**src/rtl/library_replay_if.sv**
```systemverilog
// Slot-replay bus: request/abort, library RAM read port, coordinate stream and status.
// The slave modport is the replay block; the master modport is its surroundings.
interface library_replay_if #(
  parameter int SLOT_W  = 5,
  parameter int IDX_W   = 11,
  parameter int COORD_W = 5
);
  logic                      i_start;
  logic [SLOT_W-1:0]         i_slot;
  logic                      i_abort;
  logic                      o_rd_en;
  logic [SLOT_W+IDX_W-1:0]   o_addr;
  logic [2*COORD_W-1:0]      i_rd_data;
  logic                      o_valid;
  logic                      i_ready;
  logic [COORD_W-1:0]        o_x;
  logic [COORD_W-1:0]        o_y;
  logic                      o_busy;
  logic                      o_done;
  logic [IDX_W:0]            o_len;

  modport slave (
    input  i_start, i_slot, i_abort, i_rd_data, i_ready,
    output o_rd_en, o_addr, o_valid, o_x, o_y, o_busy, o_done, o_len
  );

  modport master (
    output i_start, i_slot, i_abort, i_rd_data, i_ready,
    input  o_rd_en, o_addr, o_valid, o_x, o_y, o_busy, o_done, o_len
  );
endinterface

```
**src/rtl/library_replay.sv**
```systemverilog
// Streams the stored (x,y) words of one library slot back out of the library RAM,
// stopping on a zero terminator word or after the last entry of the slot.
module library_replay #(
  parameter int SLOTS   = 26,
  parameter int SLOT_W  = 5,
  parameter int IDX_W   = 11,
  parameter int COORD_W = 5
) (
  input  logic               i_clk,
  input  logic               i_rst_n,
  library_replay_if.slave    bus
);
  localparam int WORD_W = 2 * COORD_W;

  localparam logic [1:0] S_IDLE  = 2'd0;
  localparam logic [1:0] S_RUN   = 2'd1;
  localparam logic [1:0] S_DRAIN = 2'd2;
  localparam logic [1:0] S_DONE  = 2'd3;

  localparam logic [IDX_W-1:0]  IDX_LAST = {IDX_W{1'b1}};
  localparam logic [SLOT_W:0]   SLOT_LIM = (SLOT_W + 1)'(SLOTS);

  logic [1:0]          state_r;
  logic [1:0]          state_nxt_s;
  logic [SLOT_W-1:0]   slot_r;
  logic [IDX_W-1:0]    idx_r;
  logic                stop_r;
  logic                term_r;
  logic                inflight_r;
  logic [1:0]          cnt_r;
  logic [WORD_W-1:0]   buf0_r;
  logic [WORD_W-1:0]   buf1_r;
  logic [IDX_W:0]      len_r;

  logic                active_s;
  logic                abort_s;
  logic                start_ok_s;
  logic                slot_ok_s;
  logic                term_now_s;
  logic                push_s;
  logic                valid_s;
  logic                pop_s;
  logic [2:0]          occ_s;
  logic                rd_en_s;
  logic                stop_set_s;

  assign active_s   = (state_r == S_RUN) || (state_r == S_DRAIN);
  assign abort_s    = bus.i_abort && (state_r != S_IDLE);
  assign start_ok_s = (state_r == S_IDLE) && bus.i_start && !bus.i_abort;
  assign slot_ok_s  = ({1'b0, bus.i_slot} < SLOT_LIM);

  // Once a terminator has been seen, every later returning word is dropped.
  assign term_now_s = active_s && inflight_r && !term_r && (bus.i_rd_data == {WORD_W{1'b0}});
  assign push_s     = active_s && inflight_r && !term_r && !term_now_s && !abort_s;
  assign valid_s    = (cnt_r != 2'd0);
  assign pop_s      = valid_s && bus.i_ready;

  // Occupancy after this cycle's pop: allows one issue per cycle while the consumer keeps up.
  assign occ_s      = {1'b0, cnt_r} + {2'b00, inflight_r} - {2'b00, pop_s};
  assign rd_en_s    = (state_r == S_RUN) && !stop_r && !term_now_s && !bus.i_abort
                      && (occ_s < 3'd2);
  assign stop_set_s = term_now_s || (rd_en_s && (idx_r == IDX_LAST));

  // Next-state logic of the replay controller.
  always_comb begin
    state_nxt_s = state_r;
    case (state_r)
      S_IDLE: begin
        if (start_ok_s) begin
          state_nxt_s = slot_ok_s ? S_RUN : S_DONE;
        end else begin
          state_nxt_s = S_IDLE;
        end
      end
      S_RUN: begin
        if (abort_s) begin
          state_nxt_s = S_IDLE;
        end else if (stop_set_s) begin
          state_nxt_s = S_DRAIN;
        end else begin
          state_nxt_s = S_RUN;
        end
      end
      S_DRAIN: begin
        if (abort_s) begin
          state_nxt_s = S_IDLE;
        end else if (!inflight_r && (cnt_r == 2'd0)) begin
          state_nxt_s = S_DONE;
        end else begin
          state_nxt_s = S_DRAIN;
        end
      end
      S_DONE:  state_nxt_s = S_IDLE;
      default: state_nxt_s = S_IDLE;
    endcase
  end

  // State register.
  always_ff @(posedge i_clk or negedge i_rst_n) begin
    if (!i_rst_n) begin
      state_r <= S_IDLE;
    end else begin
      state_r <= state_nxt_s;
    end
  end

  // Read issue bookkeeping: slot, entry index, stop/terminator flags, read in flight.
  always_ff @(posedge i_clk or negedge i_rst_n) begin
    if (!i_rst_n) begin
      slot_r     <= {SLOT_W{1'b0}};
      idx_r      <= {IDX_W{1'b0}};
      stop_r     <= 1'b0;
      term_r     <= 1'b0;
      inflight_r <= 1'b0;
    end else begin
      inflight_r <= rd_en_s;
      if (start_ok_s) begin
        slot_r <= bus.i_slot;
        idx_r  <= {IDX_W{1'b0}};
        stop_r <= 1'b0;
        term_r <= 1'b0;
      end else begin
        if (rd_en_s && (idx_r != IDX_LAST)) begin
          idx_r <= idx_r + {{(IDX_W-1){1'b0}}, 1'b1};
        end
        if (stop_set_s) begin
          stop_r <= 1'b1;
        end
        if (term_now_s) begin
          term_r <= 1'b1;
        end
      end
    end
  end

  // Two-entry output FIFO; buf0_r is always the head.
  always_ff @(posedge i_clk or negedge i_rst_n) begin
    if (!i_rst_n) begin
      cnt_r  <= 2'd0;
      buf0_r <= {WORD_W{1'b0}};
      buf1_r <= {WORD_W{1'b0}};
    end else if (abort_s || start_ok_s) begin
      cnt_r <= 2'd0;
    end else begin
      case ({push_s, pop_s})
        2'b10: begin
          if (cnt_r == 2'd0) begin
            buf0_r <= bus.i_rd_data;
            cnt_r  <= 2'd1;
          end else begin
            buf1_r <= bus.i_rd_data;
            cnt_r  <= 2'd2;
          end
        end
        2'b01: begin
          buf0_r <= buf1_r;
          cnt_r  <= cnt_r - 2'd1;
        end
        2'b11: begin
          if (cnt_r == 2'd1) begin
            buf0_r <= bus.i_rd_data;
          end else begin
            buf0_r <= buf1_r;
            buf1_r <= bus.i_rd_data;
          end
        end
        default: cnt_r <= cnt_r;
      endcase
    end
  end

  // Handed-over coordinate count; held after completion or abort until the next start.
  always_ff @(posedge i_clk or negedge i_rst_n) begin
    if (!i_rst_n) begin
      len_r <= {(IDX_W+1){1'b0}};
    end else if (start_ok_s) begin
      len_r <= {(IDX_W+1){1'b0}};
    end else if (pop_s) begin
      len_r <= len_r + {{IDX_W{1'b0}}, 1'b1};
    end else begin
      len_r <= len_r;
    end
  end

  assign bus.o_rd_en = rd_en_s;
  assign bus.o_addr  = {slot_r, idx_r};
  assign bus.o_valid = valid_s;
  assign bus.o_x     = valid_s ? buf0_r[WORD_W-1:COORD_W] : {COORD_W{1'b0}};
  assign bus.o_y     = valid_s ? buf0_r[COORD_W-1:0]      : {COORD_W{1'b0}};
  assign bus.o_busy  = (state_r != S_IDLE);
  assign bus.o_done  = (state_r == S_DONE);
  assign bus.o_len   = len_r;

endmodule

```
**src/flat_wrapper.sv**
```systemverilog
// flat-port wrapper written by rule: the top's interface ports become plain ports
module library_replay_flat 
#(
  parameter int SLOTS   = 26,
  parameter int SLOT_W  = 5,
  parameter int IDX_W   = 11,
  parameter int COORD_W = 5
)
  (i_clk, i_rst_n, bus_i_start, bus_i_slot, bus_i_abort, bus_i_rd_data, bus_i_ready, bus_o_rd_en, bus_o_addr, bus_o_valid, bus_o_x, bus_o_y, bus_o_busy, bus_o_done, bus_o_len);
  library_replay_if #(.SLOT_W(SLOT_W), .IDX_W(IDX_W), .COORD_W(COORD_W)) bus_i ();
  input  logic i_clk;
  input  logic i_rst_n;
  input wire logic [$bits(bus_i.i_start)-1:0] bus_i_start;
  input wire logic [$bits(bus_i.i_slot)-1:0] bus_i_slot;
  input wire logic [$bits(bus_i.i_abort)-1:0] bus_i_abort;
  input wire logic [$bits(bus_i.i_rd_data)-1:0] bus_i_rd_data;
  input wire logic [$bits(bus_i.i_ready)-1:0] bus_i_ready;
  output wire logic [$bits(bus_i.o_rd_en)-1:0] bus_o_rd_en;
  output wire logic [$bits(bus_i.o_addr)-1:0] bus_o_addr;
  output wire logic [$bits(bus_i.o_valid)-1:0] bus_o_valid;
  output wire logic [$bits(bus_i.o_x)-1:0] bus_o_x;
  output wire logic [$bits(bus_i.o_y)-1:0] bus_o_y;
  output wire logic [$bits(bus_i.o_busy)-1:0] bus_o_busy;
  output wire logic [$bits(bus_i.o_done)-1:0] bus_o_done;
  output wire logic [$bits(bus_i.o_len)-1:0] bus_o_len;
  assign bus_i.i_start = bus_i_start;
  assign bus_i.i_slot = bus_i_slot;
  assign bus_i.i_abort = bus_i_abort;
  assign bus_i.i_rd_data = bus_i_rd_data;
  assign bus_i.i_ready = bus_i_ready;
  assign bus_o_rd_en = bus_i.o_rd_en;
  assign bus_o_addr = bus_i.o_addr;
  assign bus_o_valid = bus_i.o_valid;
  assign bus_o_x = bus_i.o_x;
  assign bus_o_y = bus_i.o_y;
  assign bus_o_busy = bus_i.o_busy;
  assign bus_o_done = bus_i.o_done;
  assign bus_o_len = bus_i.o_len;
  library_replay #(.SLOTS(SLOTS), .SLOT_W(SLOT_W), .IDX_W(IDX_W), .COORD_W(COORD_W)) u_core (.i_clk(i_clk), .i_rst_n(i_rst_n), .bus(bus_i));
endmodule
```
**config.mk**
```make
export PLATFORM = ihp-sg13g2
export DESIGN_NAME = library_replay_flat
export DESIGN_NICKNAME = d
export VERILOG_FILES = /design/src/rtl/library_replay_if.sv /design/src/rtl/library_replay.sv /design/src/flat_wrapper.sv
export SDC_FILE = /design/constraint.sdc
export NUM_CORES = 1
export LEC_CHECK = 0
export CAP_MARGIN = 20
export CORE_UTILIZATION = 25
export CTS_CLUSTER_DIAMETER = 150
export DETAILED_ROUTE_END_ITERATION = 10
export DONT_BUFFER_PORTS = 1
export SLEW_MARGIN = 20
export SYNTH_ARGS = -nofsm -noshare
export SYNTH_HDL_FRONTEND = slang
export SYNTH_SLANG_ARGS = --single-unit
```
**constraint.sdc**
```tcl
create_clock -name i_clk -period 2.2 [get_ports i_clk]
set_clock_uncertainty 0.15 [all_clocks]
set_input_delay 0.33 -clock i_clk [delete_from_list [all_inputs] [get_ports i_clk]]
set_output_delay 0.33 -clock i_clk [all_outputs]
set_load 0.005 [all_outputs]
```
Word-level counts from Yosys, hierarchy flattened --
Cells that the tools add are included.
Cells by class: $add $sub $neg 5, $lt $le $gt $ge 2, multiplexer cells 26, bitwise logic cells 1, reduce and logical (&&, ||, !) cells 39, eq/ne operators 12
Operator list (count):
- 2-to-1 mux 10 bit | 4
- one-hot mux 10 bit (3 select lines) | 1
- 2-to-1 mux 12 bit | 2
- 2-to-1 mux 11 bit | 2
- one-hot mux 10 bit (2 select lines) | 1
- logical AND 1 bit | 16
- 2-to-1 mux 2 bit | 7
- nonzero test 2 bit | 7
- adder 12 x 1 -> 12 bit (second input constant) | 1
- adder 11 x 1 -> 11 bit (second input constant) | 1
- == test 11 bit (second input constant) | 1
- inequality test 11 bit (second input constant) | 1
- logical NOT 10 bit | 1
- 2-to-1 mux 5 bit | 2
- == test 2 bit (second input constant) | 4
- one-hot mux 2 bit (4 select lines) | 1
- == test 2 x 1 -> 1 bit (second input constant) | 3
- logical NOT 1 bit | 6
- nonzero test 3 bit | 2
- < comparator 5 bit (second input constant) | 1
- 2-to-1 mux 1 bit | 5
- logical NOT 2 bit | 2
- inequality test 2 bit (second input constant) | 2
- one-hot mux 2 bit (2 select lines) | 1
- other kinds (9) | 11
Storage, ports and cells: register bits after elaboration 55, input bits 20, output and inout port bits 42, word-level logic and storage cells 95

Depth between registers and ports, before layout --
Gate-level depths: netlist of the first run.
depth in word-level cells 14, gate-level depth with buffers 7, mapped depth without buffers 5

Least setup slack after synthesis of the first run --
OpenSTA, ideal clock, no wires.
kind input -> output, from input bus_i_rd_data[3], to output bus_o_rd_en, buffers on the path 2, data required time 1.720 ns, cell stages on the path 6, arrival time 0.981 ns, path slack 0.739 ns, cells stage by stage nor4_2 and4_1 buf_2 and2_1 buf_2 nor2_1
On the way: longest elaborated chain between the ends 6
RTL lines:
- start, declared | RTL line flat_wrapper.sv:16 | input wire logic [$bits(bus_i.i_rd_data)-1:0] bus_i_rd_data;
- logical NOT 10 bit | RTL line library_replay.sv:53 | assign term_now_s = active_s && inflight_r && !term_r && (bus.i_rd_data == {WORD_W{1'b0}});
- logical AND 1 bit | RTL line library_replay.sv:53
- logical NOT 1 bit | RTL line library_replay.sv:60 | assign rd_en_s = (state_r == S_RUN) && !stop_r && !term_now_s && !bus.i_abort
- logical AND 1 bit (2 in a row) | RTL line library_replay.sv:60
- logical AND 1 bit | RTL line library_replay.sv:61 | && (occ_s < 3'd2);
- end, declared | RTL line flat_wrapper.sv:18 | output wire logic [$bits(bus_i.o_rd_en)-1:0] bus_o_rd_en;
Every way passes these cells.

Final worst setup path of the first run --
from register u_core.state_r[0], to output bus_o_rd_en
On the way: longest elaborated chain between the ends 9, elaborated cells on any way between the ends 11
RTL lines:
- start, declared | RTL line library_replay.sv:23 | logic [1:0] state_r;
- start signal, assigned | RTL line library_replay.sv:103 | state_r <= state_nxt_s;
- == test 2 x 1 -> 1 bit or == test 2 bit (tied branches) | RTL line library_replay.sv:47, library_replay.sv:60
- logical OR 1 bit | RTL line library_replay.sv:47 | assign active_s = (state_r == S_RUN) || (state_r == S_DRAIN);
- logical AND 1 bit (3 in a row) | RTL line library_replay.sv:53
- logical NOT 1 bit | RTL line library_replay.sv:60
- logical AND 1 bit * (2 in a row) | RTL line library_replay.sv:60
- logical AND 1 bit * | RTL line library_replay.sv:61
Every way passes the cells marked *; elsewhere a longest branch is shown, timed or not.

==> results of run 1 <==
flip-flops by register name, summed over array words and instances, names as in the netlist:
name	flops
u_core.state_r	2
u_core.cnt_r	2
u_core.buf1_r	10
u_core.stop_r	1
u_core.slot_r	5
u_core.inflight_r	1
u_core.buf0_r	10
u_core.idx_r	11
u_core.bus.o_len	12
u_core.term_r	1
area by class of cell:
cell class              instances  area [µm²]
clock inverters                 1       5.443
clock buffers                   9       212.3
flip-flops and latches         55        2694
repair buffers                 17       123.4
inverters                      16       87.09
multi-input cells             233        2578
fillers                      1433       15530
stage by stage:
step	power, mW	util [%]	cell area (µm²)	hold slack [ps]
after floorplan	1.762	-	5509	120.0
after global placement	1.811	25.82	5483	135.0
after detailed placement	1.819	25.82	5483	141.3
after CTS	2.358	26.85	5701	106.1
after global routing	2.425	26.85	5701	102.1
final	2.332	26.85	5701	103.9
kinds of logic (layout without fill, tap and decap cells):
family	count (synthesis)	count (layout)	synth area share, %
multiplexers	33	33	10.87
AO/OA/AOI/OAI	41	41	8.102
AND/OR/NAND/NOR	146	146	24.41
flip-flops	55	55	48.91
buffers and inverters	34	43	4.282
XOR/XNOR	13	13	3.426
layer usage:
| layer | wire, µm | part of all wire, % |
|---|---|---|
| Metal2 | 6078 | 56 |
| Metal3 | 4333 | 40 |
| Metal4 | 329 | 3.1 |
| Metal5 | 25 | 0.23 |
worst register-to-register path, stage delays in order, from the launching register on:
cell	delay (ps)
dfrbpq_1	200
xnor2_1	140
nor3_1	110
buf_1	150
nand3_1	110
a21oi_1	170
buf_1	250
mux2_1	200
worst paths after layout:
check / startpoint / to / slack [ps] / cells after the start
setup / recovery: u_core.state_r[0] / bus_o_rd_en / 470 / 4
hold / removal: i_rst_n / u_core.idx_r[2] / 100 / 0
setup reg to reg: u_core.state_r[0] / u_core.buf0_r[5] / 600 / 7
hold reg to reg: u_core.stop_r / u_core.stop_r / 150 / 2
max in group asynchronous: i_rst_n / u_core.buf0_r[5] / 1760 / 0
min in group i_clk: bus_i_slot[2] / u_core.slot_r[2] / 130 / 1
synthesized netlist by cell type, types with 2 or more instances:
cell      number
a21o_1         2
a21oi_1       10
a221oi_1      12
and2_1        13
and3_1        13
buf_1         11
buf_2          6
dfrbpq_1      55
inv_1         16
mux2_1        33
nand2_1       16
nand2b_1       3
nand3_1       12
nand4_1       12
nor2_1        37
nor2b_1       18
nor3_1        12
nor3_2         2
nor4_1         2
o21ai_1       16
or3_1          2
xnor2_1        3
xor2_1        10
power breakdown:
| group | internal, mW | switching [mW] |
|---|---|---|
| clock network | 0.302 | 0.231 |
| registers | 1.55 | 0.0712 |
| logic | 0.104 | 0.0720 |
| total | 1.96 | 0.375 |
==> flow_metrics.py, run 1 <==
metrics = {
    "flow_run": {
        "maxCapViolations": 0,
    },
    "power": {
        "static-leakage-power_nw": 989.0,
        "max-vdd-ir-drop_uv": 2200,
        "power_density_nw_per_um2": 409.1,
    },
    "synthesis": {
        "yosys_most_used_dff": "dfrbpq_1",
        "synth_cells": 322,
        "synth_top_area_share_pct": 48.91,
        "synth.avg_cell_area_um2": 17.11,
        "yosys.area.top_type": "dfrbpq_1",
        "netlist_area_um2": 5509,
        "yosysSeqAreaShare_pct": 48.91,
        "ys_top_cells_by_area": "dfrbpq_1 (49%), mux2_1 (11%), nor2_1 (4.9%)",
        "synth_warnings": 1,
        "yosysUniqueCellTypes": 29,
        "ys_seq_elements": 55,
        "syn_nets": 342,
    },
    "worst_setup_path": {
        "setup.worst_path.start_class": "flop",
        "path_buf_inv": 0,
        "cpLargestDelayFamily": "simple AND/OR/NAND/NOR gates",
        "crit_type": "reg -> out",
        "cp_max_fo": 7,
        "end_kind": "output pin",
        "path_cells": "nor2b_1 -> nor2b_1 -> nand3_1 -> nor2_1",
        "crit_slowest_cell": "nand3_1",
        "worstPathArrival_ps": 1250,
        "cp_slowest_stage_delay_ps": 290,
        "cp.required_ps": 1720,
        "cp_common_cell": "nor2b_1",
    },
    "placement": {
        "placed_cells": 321,
        "routabilityCongestion": 0.4639,
        "place_hpwl_um": 8332,
        "post-place-ws_ps": 536.0,
        "io_buffers": 0,
    },
    "floorplan": {
        "dieWidth_um": 183.4,
        "die_h_um": 183.4,
        "initial_utilization_pct": 25.94,
        "dieArea_um2": 33650,
        "well_tap_count": 0,
        "core_area_um2": 21240,
        "io_pins": 62,
        "rows": 38,
    },
    "cts": {
        "cts_hold_buf": 0,
        "cts_sinks": 55,
        "cts_setup_buffers": 0,
        "clk_pin_slew_ps": 30,
        "cts_repair_resize_count": 0,
        "cts_inserted_buffers": 9,
        "cts_max_path_buffers": 2,
        "cts-root-buf": "buf_8",
        "clock_latency_ps": 170,
        "cts_tree": "built",
        "cts_htree_levels": 3,
    },
    "timing": {
        "slew_violations": 0,
        "hold_violations": 0,
        "layout_setup_ws_ps": 474.5,
        "rsz0062_at_grt": "no",
        "finalCriticalPeriod_ps": 1725,
        "fmax_ghz": 0.5796,
        "worstMarginPinSlew_ps": 429.9,
        "setup_viol_count_final": 0,
        "max_slew_margin_pct": 82.86,
        "final.setup.tns_ps": 0,
        "drv_fanout": 0,
        "fin_crit_sh_pct": 78.43,
    },
    "global_route": {
        "gr-max-usage-layer": "Metal2",
        "grt_pass1_vias": 2325,
        "grt_usage_pct": 4.454,
        "grt_first_pass_wirelength_um": 16750,
        "grtUsagemetal4_pct": 0.04007,
        "grt_overflow": 0,
        "grt_max_degree": 56,
        "antenna_found_initial": 0,
        "use_metal2_pct": 12.28,
        "use_metal3_pct": 6.196,
    },
    "finish": {
        "num_antenna_cells": 0,
        "stdcell_count": 331,
        "fin_nets": 352,
        "area_delta_synth_final_pct": 3.491,
        "layout_common_cells": "dfrbpq_1 (55), nor2_1 (37), mux2_1 (33)",
        "layout_commonest_cell": "dfrbpq_1",
        "layout-drive-gt1-share_pct": 3.625,
    },
    "detailed_routing": {
        "via_count": 2283,
        "detail_route.vias_per_cell": 6.897,
        "drt_wl_total_um": 10770,
        "antenna_left": 0,
        "routedWlPerCell_um": 32.53,
        "drtIter0Drc": 162,
        "drc": 0,
        "first_pass_iters": 4,
    },
    "outcome": {
        "status": "finished clean",
    },
    "worst_hold_path": {
        "hp-class": "in -> async",
    },
}
Note: power is estimated with default switching activity, not from simulation.
==> run 2, diff against run 1 <==
clock period = 1.57 ns   (was 2.2 ns; I/O delays follow)
==> run 2 against run 1 <==
Worst setup slack worse by 360 ps. Routed wire length up 1.5%. Total power up 41%. First-iteration DRC count up 40%. Sequential cell count unchanged. Worst hold slack worse by 91 ps. Cell count up 1.5%. Count of clock-buffer cells in the layout unchanged. Clock power up 44%. Non-clock buffer count up 5. Critical endpoint is now u_core.buf0_r[5].
==> flow_metrics.py, run 2 (same netlist as run 1, synthesis figures left out) <==
metrics = {
    "outcome": {
        "status": "finished clean",
    },
    "detailed_routing": {
        "drtIter0Drc": 227,
        "antenna_left": 0,
        "detail_route.vias_per_cell": 6.765,
        "drc": 0,
        "first_pass_iters": 4,
        "routedWlPerCell_um": 32.52,
        "drt_wl_total_um": 10930,
        "via_count": 2273,
    },
    "finish": {
        "n_fill_cell": 1442,
        "layout_common_cells": "dfrbpq_1 (55), nor2_1 (36), mux2_1 (33)",
        "area_delta_synth_final_pct": 4.546,
        "layout_commonest_cell": "dfrbpq_1",
        "fin_nets": 357,
        "num_antenna_cells": 0,
        "largest_reg_flops": 12,
        "layout-drive-gt1-share_pct": 5.060,
    },
    "timing": {
        "finalCriticalPeriod_ps": 1451,
        "drv_fanout": 0,
        "max_slew_margin_pct": 87.73,
        "worstMarginPinSlew_ps": 307.6,
        "fmax_ghz": 0.6890,
        "setup_viol_count_final": 0,
        "rsz0062_at_grt": "no",
        "final.setup.tns_ps": 0,
        "slew_violations": 0,
        "layout_setup_ws_ps": 118.5,
        "fin_crit_sh_pct": 92.45,
        "hold_violations": 0,
    },
    "worst_setup_path": {
        "r2r-start": "u_core.cnt_r[0]",
        "crit_slowest_cell": "o21ai_1",
        "critical_path.startpoint": "u_core.cnt_r[0]",
        "cp_max_fo": 7,
        "cpLargestDelayFamily": "compound AO/OA/AOI/OAI gates",
        "path_cells": "o21ai_1 -> buf_1 -> buf_1 -> a221oi_1 -> o21ai_1 -> mux2_1",
        "ff2ff_setup_slack_ps": 120,
        "path_buf_inv": 2,
        "cp-endpoint": "u_core.buf0_r[5]",
        "setup.worst_path.start_class": "flop",
        "cp.required_ps": 1480,
        "cp_slowest_stage_delay_ps": 300,
        "end_kind": "flop",
        "reg2reg_depth": 6,
        "crit_type": "reg -> reg",
        "worstPathArrival_ps": 1360,
        "path_depth": 6,
        "regToRegEndpoint": "u_core.buf0_r[5]",
    },
    "floorplan": {
        "dieArea_um2": 33650,
        "dieWidth_um": 183.4,
        "well_tap_count": 0,
        "die_h_um": 183.4,
        "core_area_um2": 21240,
        "io_pins": 62,
        "rows": 38,
        "initial_utilization_pct": 25.94,
    },
    "power": {
        "static-leakage-power_nw": 985.2,
        "power_density_nw_per_um2": 572.2,
        "max-vdd-ir-drop_uv": 4746,
    },
    "cts": {
        "cts-root-buf": "buf_8",
        "clk_pin_slew_ps": 30,
        "cts_max_path_buffers": 2,
        "cts_repair_resize_count": 0,
        "clock_latency_ps": 180,
        "cts_hold_buf": 0,
        "cts_setup_buffers": 0,
        "cts_sinks": 55,
        "cts_tree": "built",
        "cts_htree_levels": 3,
        "cts_inserted_buffers": 9,
    },
    "global_route": {
        "grt_first_pass_wirelength_um": 17160,
        "grt_overflow": 0,
        "antenna_found_initial": 0,
        "grt_pass1_vias": 2390,
        "grt_usage_pct": 4.588,
        "grt_max_degree": 56,
    },
    "worst_hold_path": {
        "hp-class": "in -> async",
    },
    "placement": {
        "place_hpwl_um": 8328,
        "post-place-ws_ps": 97.47,
        "io_buffers": 0,
        "routabilityCongestion": 0.4652,
    },
    "flow_run": {
        "maxCapViolations": 0,
    },
}
[run 2: power by group]
part           internal [mW]  switching, mW
Combinational          0.150          0.105
Clock                  0.424          0.344
Sequential              2.17          0.100
Total                   2.74          0.550
[run 2: worst min-delay path by stage]
| stage | to | slack (ps) |
|---|---|---|
| floorplan | u_core.stop_r | 120 |
| global placement | u_core.stop_r | 130 |
| detailed placement | u_core.stop_r | 130 |
| CTS | u_core.buf1_r[8] | 20 |
| global route | u_core.buf1_r[8] | 7 |
| finish | u_core.idx_r[1] | 10 |
[run 2: cell type report]
type                       count  area (µm²)  area share, %
multi-input combinational    233        2582          44.83
clock buffer                   9       212.3          3.686
sequential                    55        2694          46.79
timing repair buffer          22       177.8          3.088
clock inverter                 1       5.443        0.09452
inverter                      16       87.09          1.512
[run 2: layer usage]
layer	up-vias	wire length [µm]	track usage, %
Metal1	1197	-	-
Metal2	1048	6386	12.40
Metal3	28	4434	6.608
Metal4	0	108	0
Metal5	-	0	0
[run 2: per-stage QoR]
stage / hold WS, ps / cell area [µm²] / instances / power (mW) / utilization [%]
finish: 12.58 / 5759 / 336 / 3.295 / 27.12
global route: 7.020 / 5759 / 336 / 3.430 / 27.12
CTS: 15.50 / 5753 / 336 / 3.335 / 27.09
detailed placement: 134.4 / 5536 / 326 / 2.556 / 26.07
global placement: 134.1 / 5536 / 326 / 2.543 / 26.07
floorplan: 120.0 / 5509 / 322 / 2.469 / -
==> run 3, diff against run 2 <==
SKIP_CTS_REPAIR_TIMING = 1   (was not set)
SLEW_MARGIN = 30   (was 20)
clock period = 1.65 ns   (was 1.57 ns; I/O delays follow)
==> run 3 against run 2 <==
Register-to-register slack improved by 40 ps. Sequential power fell by 5%. Total power fell by 5.2%. Count of clock-buffer cells in the layout did not move. Via count rose by 3.1%. Critical path depth did not move. Sequential cell count did not move. Worst hold slack improved by 9.0 ps. Critical path type is now reg -> out. Highest routed layer unchanged.
==> flow_metrics.py, run 3 (same netlist as run 1, synthesis figures left out) <==
metrics = {
    "timing": {
        "fin_crit_sh_pct": 91.54,
        "slew_violations": 0,
        "hold_violations": 0,
        "finalCriticalPeriod_ps": 1510,
        "setup_viol_count_final": 0,
        "fmax_ghz": 0.6621,
        "hold_ws_ps": 21.54,
        "final.setup.tns_ps": 0,
        "worstMarginPinSlew_ps": 265.9,
        "drv_fanout": 0,
        "max_slew_margin_pct": 89.39,
    },
    "detailed_routing": {
        "antenna_left": 0,
        "drt_wl_total_um": 10740,
        "detail_route.vias_per_cell": 6.932,
        "via_count": 2343,
        "drtIter0Drc": 181,
        "first_pass_iters": 4,
        "routedWlPerCell_um": 31.78,
        "drc": 0,
    },
    "cts": {
        "cts_tree": "built",
        "clock_latency_ps": 180,
        "clk_pin_slew_ps": 30,
        "cts_inserted_buffers": 9,
        "cts_htree_levels": 3,
        "cts-root-buf": "buf_8",
        "cts_sinks": 55,
        "cts_max_path_buffers": 2,
    },
    "power": {
        "max-vdd-ir-drop_uv": 4193,
        "p_comb_share_pct": 7.7,
        "switching_power_uw": 511.7,
        "static-leakage-power_nw": 991.0,
        "power_density_nw_per_um2": 541.6,
        "clkPwrFrac_pct": 23.1,
        "p_seq_share_pct": 69.2,
        "internal_power_mw": 2.612,
        "p_sw_share_pct": 16.38,
    },
    "finish": {
        "largest_reg_flops": 12,
        "layout_common_cells": "dfrbpq_1 (55), nor2_1 (37), mux2_1 (33)",
        "layout-drive-gt1-share_pct": 4.438,
        "stdcell_count": 338,
        "fin_area_um2": 5770,
        "num_antenna_cells": 0,
        "fin_nets": 359,
        "n_fill_cell": 1409,
        "layout_commonest_cell": "dfrbpq_1",
        "area_delta_synth_final_pct": 4.743,
    },
    "worst_setup_path": {
        "setup.worst_path.start_class": "flop",
        "r2r-start": "u_core.state_r[0]",
        "worstPathArrival_ps": 1110,
        "cp_common_cell": "buf_1",
        "crit_slowest_cell": "dfrbpq_1",
        "crit_type": "reg -> out",
        "reg2reg_depth": 6,
        "regToRegEndpoint": "u_core.buf0_r[8]",
        "end_kind": "output pin",
        "cp_max_fo": 7,
        "path_cells": "nor2b_1 -> nor2b_2 -> nand3_1 -> buf_1 -> nor2_1 -> buf_1",
        "cp.required_ps": 1250,
        "cp_slowest_stage_delay_ps": 220,
        "ff2ff_setup_slack_ps": 160,
    },
    "floorplan": {
        "initial_utilization_pct": 25.94,
        "core_area_um2": 21240,
        "dieWidth_um": 183.4,
        "rows": 38,
        "well_tap_count": 0,
        "dieArea_um2": 33650,
        "die_h_um": 183.4,
        "io_pins": 62,
    },
    "global_route": {
        "grt_max_degree": 56,
        "grt_usage_pct": 4.448,
        "grt_overflow": 0,
        "grt_pass1_vias": 2415,
        "grt_first_pass_wirelength_um": 16730,
        "antenna_found_initial": 0,
    },
    "outcome": {
        "status": "finished clean",
    },
    "worst_hold_path": {
        "hp-class": "in -> async",
    },
    "flow_run": {
        "maxCapViolations": 0,
    },
    "placement": {
        "routabilityCongestion": 0.4648,
        "io_buffers": 0,
        "place_hpwl_um": 8326,
        "placed_cells": 328,
        "dpl-instance-area_um2": 5541,
    },
}
[run 3: cell count changes in the layout (fill, tap and decap cells not counted), sizes merged]
cell / change
buf: +2
[run 3: metal layers]
layer	wire (µm)	track usage [%]	vias to the layer above
Metal3	4516	6.608	40
Metal5	0	0	-
Metal1	-	-	1203
Metal2	6000	11.76	1100
Metal4	226	0	0
[run 3: how the worst max path moves through the flow]
stage / start / endpoint / slack [ps]
detailed placement: u_core.state_r[0] / u_core.buf1_r[4] / 90
global route: u_core.state_r[0] / bus_o_rd_en / -10
global placement: u_core.state_r[0] / u_core.buf1_r[4] / 130
floorplan: bus_i_ready / u_core.idx_r[4] / 330
CTS: u_core.state_r[0] / u_core.buf1_r[4] / 80
finish: u_core.state_r[0] / bus_o_rd_en / 140
[run 3: final cells by class]
class | instances | area, µm² | share of cell area, %
Inverter | 16 | 87.09 | 1.509
Sequential cell | 55 | 2694 | 46.70
Multi-Input combinational cell | 233 | 2589 | 44.87
Timing Repair Buffer | 24 | 181.4 | 3.145
Clock buffer | 9 | 212.3 | 3.679
Clock inverter | 1 | 5.443 | 0.09434
[run 3: stage by stage]
stage / power [mW] / setup slack [ps] / util (%)
3_5_place_dp: 2.429 / 94.27 / 26.09
6_report: 3.125 / 139.6 / 27.17
3_3_place_gp: 2.421 / 133.2 / 26.09
2_1_floorplan: 2.350 / 327.3 / -
5_1_grt: 3.254 / -9.709 / 27.17
4_1_cts: 3.162 / 81.28 / 27.12
[run 3: power groups by stage]
| stage | Combinational, mW | Sequential (mW) | Clock [mW] |
|---|---|---|---|
| after floorplan | 0.207 | 2.14 | 0 |
| after detailed placement | 0.241 | 2.19 | 0 |
| after global placement | 0.236 | 2.19 | 0 |
| final | 0.242 | 2.16 | 0.721 |
| after CTS | 0.242 | 2.17 | 0.750 |
| after global routing | 0.277 | 2.18 | 0.794 |
[run 3: critical path: cells and delay by family (launching register included)]
kind / cells / cell delay (ps)
buffers and inverters: 2 / 280
flip-flops: 1 / 220
AND/OR/NAND/NOR: 4 / 450
